$ cat src/rtl/seq_detector_param.sv
// seq_detector_param: parametrised serial sequence detector with match pulse, saturating counter and history LEDs; SEQ_DET_MASK_EN adds a loadable don't-care mask
module seq_detector_param #(
  parameter int WIDTH = 6,
  parameter logic [WIDTH-1:0] PATTERN = 6'b101011,
  parameter int CNT_W = 8
) (
  input  logic             system_clk,
  input  logic             reset,
  input  logic             bit_valid,
  input  logic             x,
  input  logic             overlap,
  input  logic             pat_load,
  input  logic [WIDTH-1:0] pat_in,
`ifdef SEQ_DET_MASK_EN
  input  logic [WIDTH-1:0] pat_mask_in,
`endif
  output logic             z,
  output logic [WIDTH-1:0] leds,
  output logic             armed,
  output logic [CNT_W-1:0] match_count
);
  localparam int FW = $clog2(WIDTH + 1);
  localparam logic [FW-1:0] FULL = FW'(WIDTH);
  logic [WIDTH-1:0] pattern, mask, leds_next;
  logic [FW-1:0] fill, fill_inc, fill_d;
  logic hit;
`ifdef SEQ_DET_MASK_EN
  // mask is loaded together with the pattern; all ones gives an exact compare
  always_ff @(posedge system_clk)
    if (reset) mask <= '1;
    else if (pat_load) mask <= pat_mask_in;
`else
  assign mask = '1;
`endif
  // candidate history, saturating fill and match decision for the current strobe
  always_comb begin
    leds_next = {leds[WIDTH-2:0], x};
    fill_inc = (fill == FULL) ? FULL : fill + 1'b1;
    hit = (fill_inc == FULL) && (((leds_next ^ pattern) & mask) == '0);
    fill_d = pat_load ? '0 : !bit_valid ? fill : (hit && !overlap) ? '0 : fill_inc;
  end
  // state update: reset, then pattern load, then strobe, otherwise hold with z cleared
  always_ff @(posedge system_clk) begin
    if (reset) begin
      leds <= '0;
      fill <= '0;
      armed <= 1'b0;
      z <= 1'b0;
      match_count <= '0;
      pattern <= PATTERN;
    end else begin
      fill <= fill_d;
      armed <= (fill_d == FULL);
      z <= !pat_load && bit_valid && hit;
      if (pat_load) pattern <= pat_in;
      else if (bit_valid) begin
        leds <= leds_next;
        if (hit && !(&match_count)) match_count <= match_count + 1'b1;
      end
    end
  end
endmodule

$ cat config.mk
export PLATFORM = ihp-sg13g2
export DESIGN_NAME = seq_detector_param
export DESIGN_NICKNAME = d
export VERILOG_FILES = /design/src/rtl/seq_detector_param.sv
export SDC_FILE = /design/constraint.sdc
export NUM_CORES = 1
export LEC_CHECK = 0
export CELL_PAD_IN_SITES_DETAIL_PLACEMENT = 1
export CELL_PAD_IN_SITES_GLOBAL_PLACEMENT = 1
export CORE_ASPECT_RATIO = 1.25
export CORE_MARGIN = 20
export CORE_UTILIZATION = 44
export CTS_BUF_LIST = sg13g2_buf_16
export CTS_CLUSTER_SIZE = 7
export DETAILED_ROUTE_END_ITERATION = 7
export DONT_BUFFER_PORTS = 1
export GPL_TIMING_DRIVEN = 0
export PLACE_DENSITY_LB_ADDON = 0.1
export SLEW_MARGIN = 20
export SYNTH_ARGS = -nofsm -noshare
export SYNTH_HDL_FRONTEND = slang
export SYNTH_SLANG_ARGS = --single-unit
$ cat constraint.sdc
create_clock -name system_clk -period 1 [get_ports system_clk]
set_input_delay 0.15 -clock system_clk [delete_from_list [all_inputs] [get_ports system_clk]]
set_output_delay 0.15 -clock system_clk [all_outputs]
set_load 0.02 [all_outputs]
==> results of run 1 <==
[state kept, by name, indices dropped and copies added, names as in the netlist]
register and flops:
match_count 8, leds 6, pattern 6, fill 3, armed 1, z 1
[worst max-delay path, cell delays in order, from the launching register on]
cell and delay [ns]:
dfrbpq_2 0.22, xor2_1 0.13, or4_1 0.18, buf_4 0.09
buf_8 0.09, nor4_2 0.16, mux2_1 0.19
[stage by stage]
stage,hold slack (ns),std cells
2_1_floorplan,0.256,162
6_report,0.128,182
5_1_grt,0.126,182
3_5_place_dp,0.269,168
3_3_place_gp,0.263,162
4_1_cts,0.121,180
[layout make-up]
cell class	count	area, um^2
Fill cell	343	2200
Sequential cell	25	1250
Timing Repair Buffer	12	145
Buffer	7	81.6
Clock inverter	3	16.3
Inverter	5	27.2
Tie cell	25	181
Clock buffer	5	227
Multi-Input combinational cell	100	1140
[synthesized netlist by cell type]
cell / number
inv_1: 5
nor2_1: 8
or3_1: 3
nor4_1: 4
xnor2_1: 5
a21oi_1: 11
and2_1: 1
nor3_1: 5
nor3_2: 1
a221oi_1: 2
tiehi: 1
nor4_2: 4
mux2_1: 9
nor2b_1: 4
and4_1: 1
nand3_1: 4
xor2_1: 4
o21ai_1: 1
dfrbpq_1: 25
nand3b_1: 1
buf_1: 4
buf_4: 2
or2_1: 5
buf_8: 1
or4_1: 2
nand2_1: 19
nand4_1: 2
nand2b_1: 4
[worst min-delay path by stage]
stage,endpoint,slack [ns],depth (start not counted)
2_1_floorplan,leds[0],0.26,2
3_3_place_gp,pattern[4],0.26,2
3_5_place_dp,pattern[2],0.27,2
4_1_cts,pattern[2],0.12,2
5_1_grt,pattern[2],0.13,2
6_report,pattern[2],0.13,2
[report_power, final]
group          internal [mW]  total, mW  switching, mW
Clock                  0.737       1.04          0.306
Sequential              1.37       1.38         0.0108
Combinational         0.0375     0.0881         0.0506
Total                   2.14       2.51          0.367
[layer usage]
| metal | GRT usage [%] | wire length, um |
|---|---|---|
| Metal2 | 14.6 | 2940 |
| Metal3 | 7.02 | 1810 |
| Metal4 | 0 | 31 |
| Metal5 | 0 | 0 |
[timing repair]
action                     CTS  global route
setup buffers                6             2
pin swaps                   12             8
setup endpoints to repair   12            12
hold buffers                 0             0
gates resized for setup     15             5
[cells by family after synthesis]
kind of cell	after synthesis	share of synthesized area [%]
simple gates	68	27.4
flops	25	50.2
compound gates	14	5.65
buf+inv	12	4.46
xor+xnor	9	5.35
mux	9	6.69
other cells	1	0.297
==> flow_metrics.env, run 1 <==
export IMPL_dp_slack_ns=-0.343
export IMPL_n_tap_cell=0
export IMPL_clk_pin_slew_worst_paths_ns=0.02
export IMPL_vias_per_cell=5.69
export IMPL_grt_start_max_net_pins=9
export IMPL_io_buffers=0
export IMPL_clkLatencyLatePin_ns=0.14
export IMPL_start_util_pct=46.4
export IMPL_hp_start="pat_in[2]"
export IMPL_tightestPinTransition_ns=0.265
export IMPL_final_common_cell="tiehi"
export IMPL_hpwl_um=3520
export IMPL_final_cell_mix="tiehi (25), nand2_1 (19), dfrbpq_1 (13), buf_1 (12), dfrbpq_2 (12)"
export IMPL_wl_per_cell_um=26.3
export IMPL_critical_path_class="reg2reg"
export IMPL_grt_pass1_wl_um=7160
export IMPL_cts_path_max_buffers=2
export IMPL_violations="negative setup slack"
export IMPL_placed_cell_area_um2=2670
export IMPL_hold_path_class="in2reg"
export IMPL_ant_nets=0
export IMPL_synth_top_area_cell="dfrbpq_1"
export IMPL_cts_max_level=2
export IMPL_cp_endpoint="match_count[2]"
export IMPL_yosysTopAreaCellShare_pct=50.2
export IMPL_rows=21
export IMPL_die_h_um=123
export IMPL_rsz0062_at_grt="true"
export IMPL_dieArea_um2=13100
export IMPL_arrival_ns=1.19
export IMPL_ios=28
export IMPL_routed_wl_um=4780
export IMPL_ys_seq_elements=25
export IMPL_overflow=0
export IMPL_end_kind="register"
export IMPL_ys_seq_area_share_pct=50.2
export IMPL_cp_required_ns=1.02
export IMPL_cts_root_buffer="buf_16"
export IMPL_avgSynthCellArea_um2=17.7
export IMPL_fin_crit_sh_pct=117
export IMPL_ys_types=28
export IMPL_p_leak_nw=136
export IMPL_grt_antenna_before_repair=0
export IMPL_syn_to_final_growth_pct=25.4
export IMPL_drv_fanout=0
export IMPL_finalSetupViolCount=12
export IMPL_drcViolationCount=0
export IMPL_rr_worst_depth=6
export IMPL_worst_r2r_endpoint="match_count[2]"
export IMPL_drt_iter0_drc=45
export IMPL_total_power_mw=2.51
export IMPL_vias=1036
export IMPL_postLayoutCellArea_um2=3060
export IMPL_slew_violations=0
export IMPL_drive_gt1_share_pct=18.1
export IMPL_antennaDiodeCount=0
export IMPL_grtUsageTotal_pct=5.20
export IMPL_synthCells=138
export IMPL_fmax_mhz=852
export IMPL_gp_congestion=0.498
export IMPL_status="finished with violations"
export IMPL_vdd_ir_drop_worst_mv=6.44
export IMPL_synthTopCellsByArea="dfrbpq_1 (50%), mux2_1 (6.7%), nand2_1 (5.7%), a21oi_1 (4.1%), nor4_2 (3.6%)"
export IMPL_drv_cap=0
export IMPL_syn_area_um2=2440
export IMPL_core_area_um2=5260
export IMPL_die_x_um=107
export IMPL_yosys_warnings=1
export IMPL_r2r_start="leds[1]"
export IMPL_skew_ns=0.00109
export IMPL_startpoint_type="register"
export IMPL_hold_violations=0
export IMPL_crit_fanout=8
export IMPL_grt_pass1_vias=1047
export IMPL_cts_sinks=25
export IMPL_fin_util_pct=58.2
export IMPL_nNetsFinal=193
export IMPL_startpoint="leds[1]"
export IMPL_setup_slack_ns=-0.173
export IMPL_dr_pass1_iters=4
export IMPL_slew_headroom_pct=89.4
export IMPL_setup_tns_ns=-1.43
export IMPL_cts_tree="done"
export IMPL_powerDensity_nw_per_um2=819
export IMPL_r2r_setup_slack_ns=-0.17
export IMPL_numCtsBuffers=5
export IMPL_final_min_clock_period_ns=1.17
No activity file was read; power rests on OpenSTA's default activity.
==> run 2: changes to the inputs <==
--- a/config.mk
+++ b/config.mk
@@ -5,9 +5,9 @@
 export SDC_FILE = /design/constraint.sdc
 export NUM_CORES = 1
 export LEC_CHECK = 0
+export ABC_AREA = 0
 export CELL_PAD_IN_SITES_DETAIL_PLACEMENT = 1
 export CELL_PAD_IN_SITES_GLOBAL_PLACEMENT = 1
-export CORE_ASPECT_RATIO = 1.25
 export CORE_MARGIN = 20
 export CORE_UTILIZATION = 44
 export CTS_BUF_LIST = sg13g2_buf_16
==> flow_metrics.env, run 2 (synthesis gave the netlist of run 1 again) <==
export IMPL_status="finished with violations"
export IMPL_violations="negative setup slack"
export IMPL_hold_path_class="in2reg"
export IMPL_startpoint_type="register"
export IMPL_power_internal_mw=2.14
export IMPL_postLayoutCellArea_um2=3180
export IMPL_rsz0062_at_grt="true"
export IMPL_hpwl_um=3640
export IMPL_overflow=0
export IMPL_reg_top3="match_count (8), leds (6), pattern (6)"
export IMPL_die_h_um=114
export IMPL_cp_cell_sequence="xnor2_1, or4_1, buf_4, buf_8, nor4_2, mux2_1"
export IMPL_fmax_mhz=857
export IMPL_arrival_ns=1.19
export IMPL_die_x_um=114
export IMPL_stdcell_count=190
export IMPL_cts_tree="done"
export IMPL_start_util_pct=48.5
export IMPL_final_min_clock_period_ns=1.17
export IMPL_finalSetupViolCount=12
export IMPL_hold_violations=0
export IMPL_largest_register_ffs=8
export IMPL_seq_power_share_pct=54.8
export IMPL_ant_nets=0
export IMPL_nFillCells=325
export IMPL_critPathSlowestCell="dfrbpq_2"
export IMPL_drt_iter0_drc=44
export IMPL_drv_cap=0
export IMPL_nNetsFinal=201
export IMPL_setup_slack_ns=-0.167
export IMPL_antennaDiodeCount=0
export IMPL_core_area_um2=5030
export IMPL_critical_path_class="reg2reg"
export IMPL_final_common_cell="tiehi"
export IMPL_grt_pass1_vias=1081
export IMPL_grt_antenna_before_repair=0
export IMPL_final_cell_mix="tiehi (25), nand2_1 (19), buf_1 (17), dfrbpq_1 (13), dfrbpq_2 (12)"
export IMPL_cts_sinks=25
export IMPL_end_kind="register"
export IMPL_placed_cell_area_um2=2670
export IMPL_critPathMaxStageDelay_ns=0.20
export IMPL_vias_per_cell=5.85
export IMPL_hp_start="x"
export IMPL_fin_crit_sh_pct=117
export IMPL_clk_pin_slew_worst_paths_ns=0.02
export IMPL_ff_latch_area_um2=1250
export IMPL_worst_r2r_endpoint="match_count[4]"
export IMPL_cts_max_level=2
export IMPL_syn_to_final_growth_pct=30.3
export IMPL_cp_required_ns=1.02
export IMPL_vdd_ir_drop_worst_mv=8.47
export IMPL_grt_pass1_wl_um=7440
export IMPL_routed_wl_um=5130
export IMPL_dr_pass1_iters=4
export IMPL_total_power_mw=2.51
export IMPL_drive_gt1_share_pct=21.1
export IMPL_skew_ns=0.00258
export IMPL_vias=1112
export IMPL_p_sw_mw=0.370
export IMPL_drv_fanout=0
export IMPL_whs_endpoint="leds[0]"
export IMPL_swShare_pct=14.7
export IMPL_p_leak_nw=113
export IMPL_io_buffers=0
export IMPL_rows=18
export IMPL_cts_path_max_buffers=2
export IMPL_rr_worst_depth=6
export IMPL_place_inst=168
export IMPL_hold_depth=2
export IMPL_grt_start_max_net_pins=9
export IMPL_setup_tns_ns=-1.46
export IMPL_r2r_setup_slack_ns=-0.17
export IMPL_pwr_share_comb_pct=3.8
export IMPL_clkLatencyLatePin_ns=0.14
export IMPL_wl_per_cell_um=27.0
export IMPL_n_tap_cell=0
export IMPL_cts_root_buffer="buf_16"
export IMPL_largest_register="match_count"
export IMPL_r2r_start="fill[0]"
export IMPL_numCtsBuffers=5
export IMPL_crit_fanout=8
export IMPL_power_frac_clock_pct=41.4
export IMPL_path_buf_inv=2
export IMPL_drcViolationCount=0
export IMPL_grtUsageTotal_pct=5.48
export IMPL_ios=28
export IMPL_cp_top_family="simple AND/OR/NAND/NOR gates"
export IMPL_multi_input_area_um2=1170
export IMPL_gp_congestion=0.488
export IMPL_tightestPinTransition_ns=0.239
export IMPL_powerDensity_nw_per_um2=790
export IMPL_dieArea_um2=13100
export IMPL_slew_violations=0
export IMPL_slew_headroom_pct=90.5
-- run 2: cell types whose count changed in the layout (fill, tap and decap cells not counted) --
cell	delta
nor3_2	+1
nor4_2	+2
buf_8	+4
nor3_1	-1
nor2_2	+1
buf_16	-1
nor4_1	-2
nor2_1	-1
buf_1	+5
-- run 2: cell type report --
class | count | share of cell area, %
flip-flops and latches | 25 | 39.2
multi-input cells | 100 | 36.8
repair buffers | 20 | 7.25
clock buffers | 5 | 7.13
tie cells | 25 | 5.71
plain buffers | 7 | 2.57
inverters | 5 | 0.856
clock inverters | 3 | 0.514
-- run 2: timing repair --
item | 4_1_cts | 5_1_grt
hold buffers | 0 | 0
setup endpoints to repair | 12 | 12
gates resized for setup | 20 | 8
cloned | 0 | 0
pin swaps | 15 | 11
setup buffers | 9 | 6
endpoints found under the hold margin | 0 | 0
-- run 2: metrics by stage --
stage	hold WS, ns	util [%]	worst slack, ns
global placement	0.264	52.2	-0.167
floorplan	0.256	-	-0.0507
finish	0.129	63.2	-0.167
global route	0.126	63.2	-0.222
detailed placement	0.268	53.0	-0.337
CTS	0.124	61.2	-0.176
-- run 2: per-layer routing --
metal	up-vias	part of all wire [%]	track usage [%]	wire length, um
Metal3	22	37	7.41	1880
Metal4	0	2.6	0	131
Metal5	-	0	0	0
Metal2	516	61	15.5	3120
Metal1	574	-	-	-
-- run 2: power by group through the flow --
stage | clock network, mW | logic [mW] | registers [mW]
5_1_grt | 1.10 | 0.105 | 1.38
4_1_cts | 1.06 | 0.0869 | 1.38
6_report | 1.04 | 0.0959 | 1.38
3_5_place_dp | 0 | 0.0817 | 1.38
2_1_floorplan | 0 | 0.0646 | 1.38
3_3_place_gp | 0 | 0.0749 | 1.38
-- run 2: worst max-delay path by stage --
| stage | from | endpoint | slack [ns] | cells after the start |
|---|---|---|---|---|
| 2_1_floorplan | leds[2] | match_count[4] | -0.05 | 5 |
| 3_3_place_gp | leds[0] | match_count[3] | -0.17 | 5 |
| 3_5_place_dp | leds[0] | match_count[2] | -0.34 | 6 |
| 4_1_cts | leds[4] | match_count[3] | -0.18 | 6 |
| 5_1_grt | fill[1] | match_count[4] | -0.22 | 6 |
| 6_report | fill[0] | match_count[4] | -0.17 | 6 |
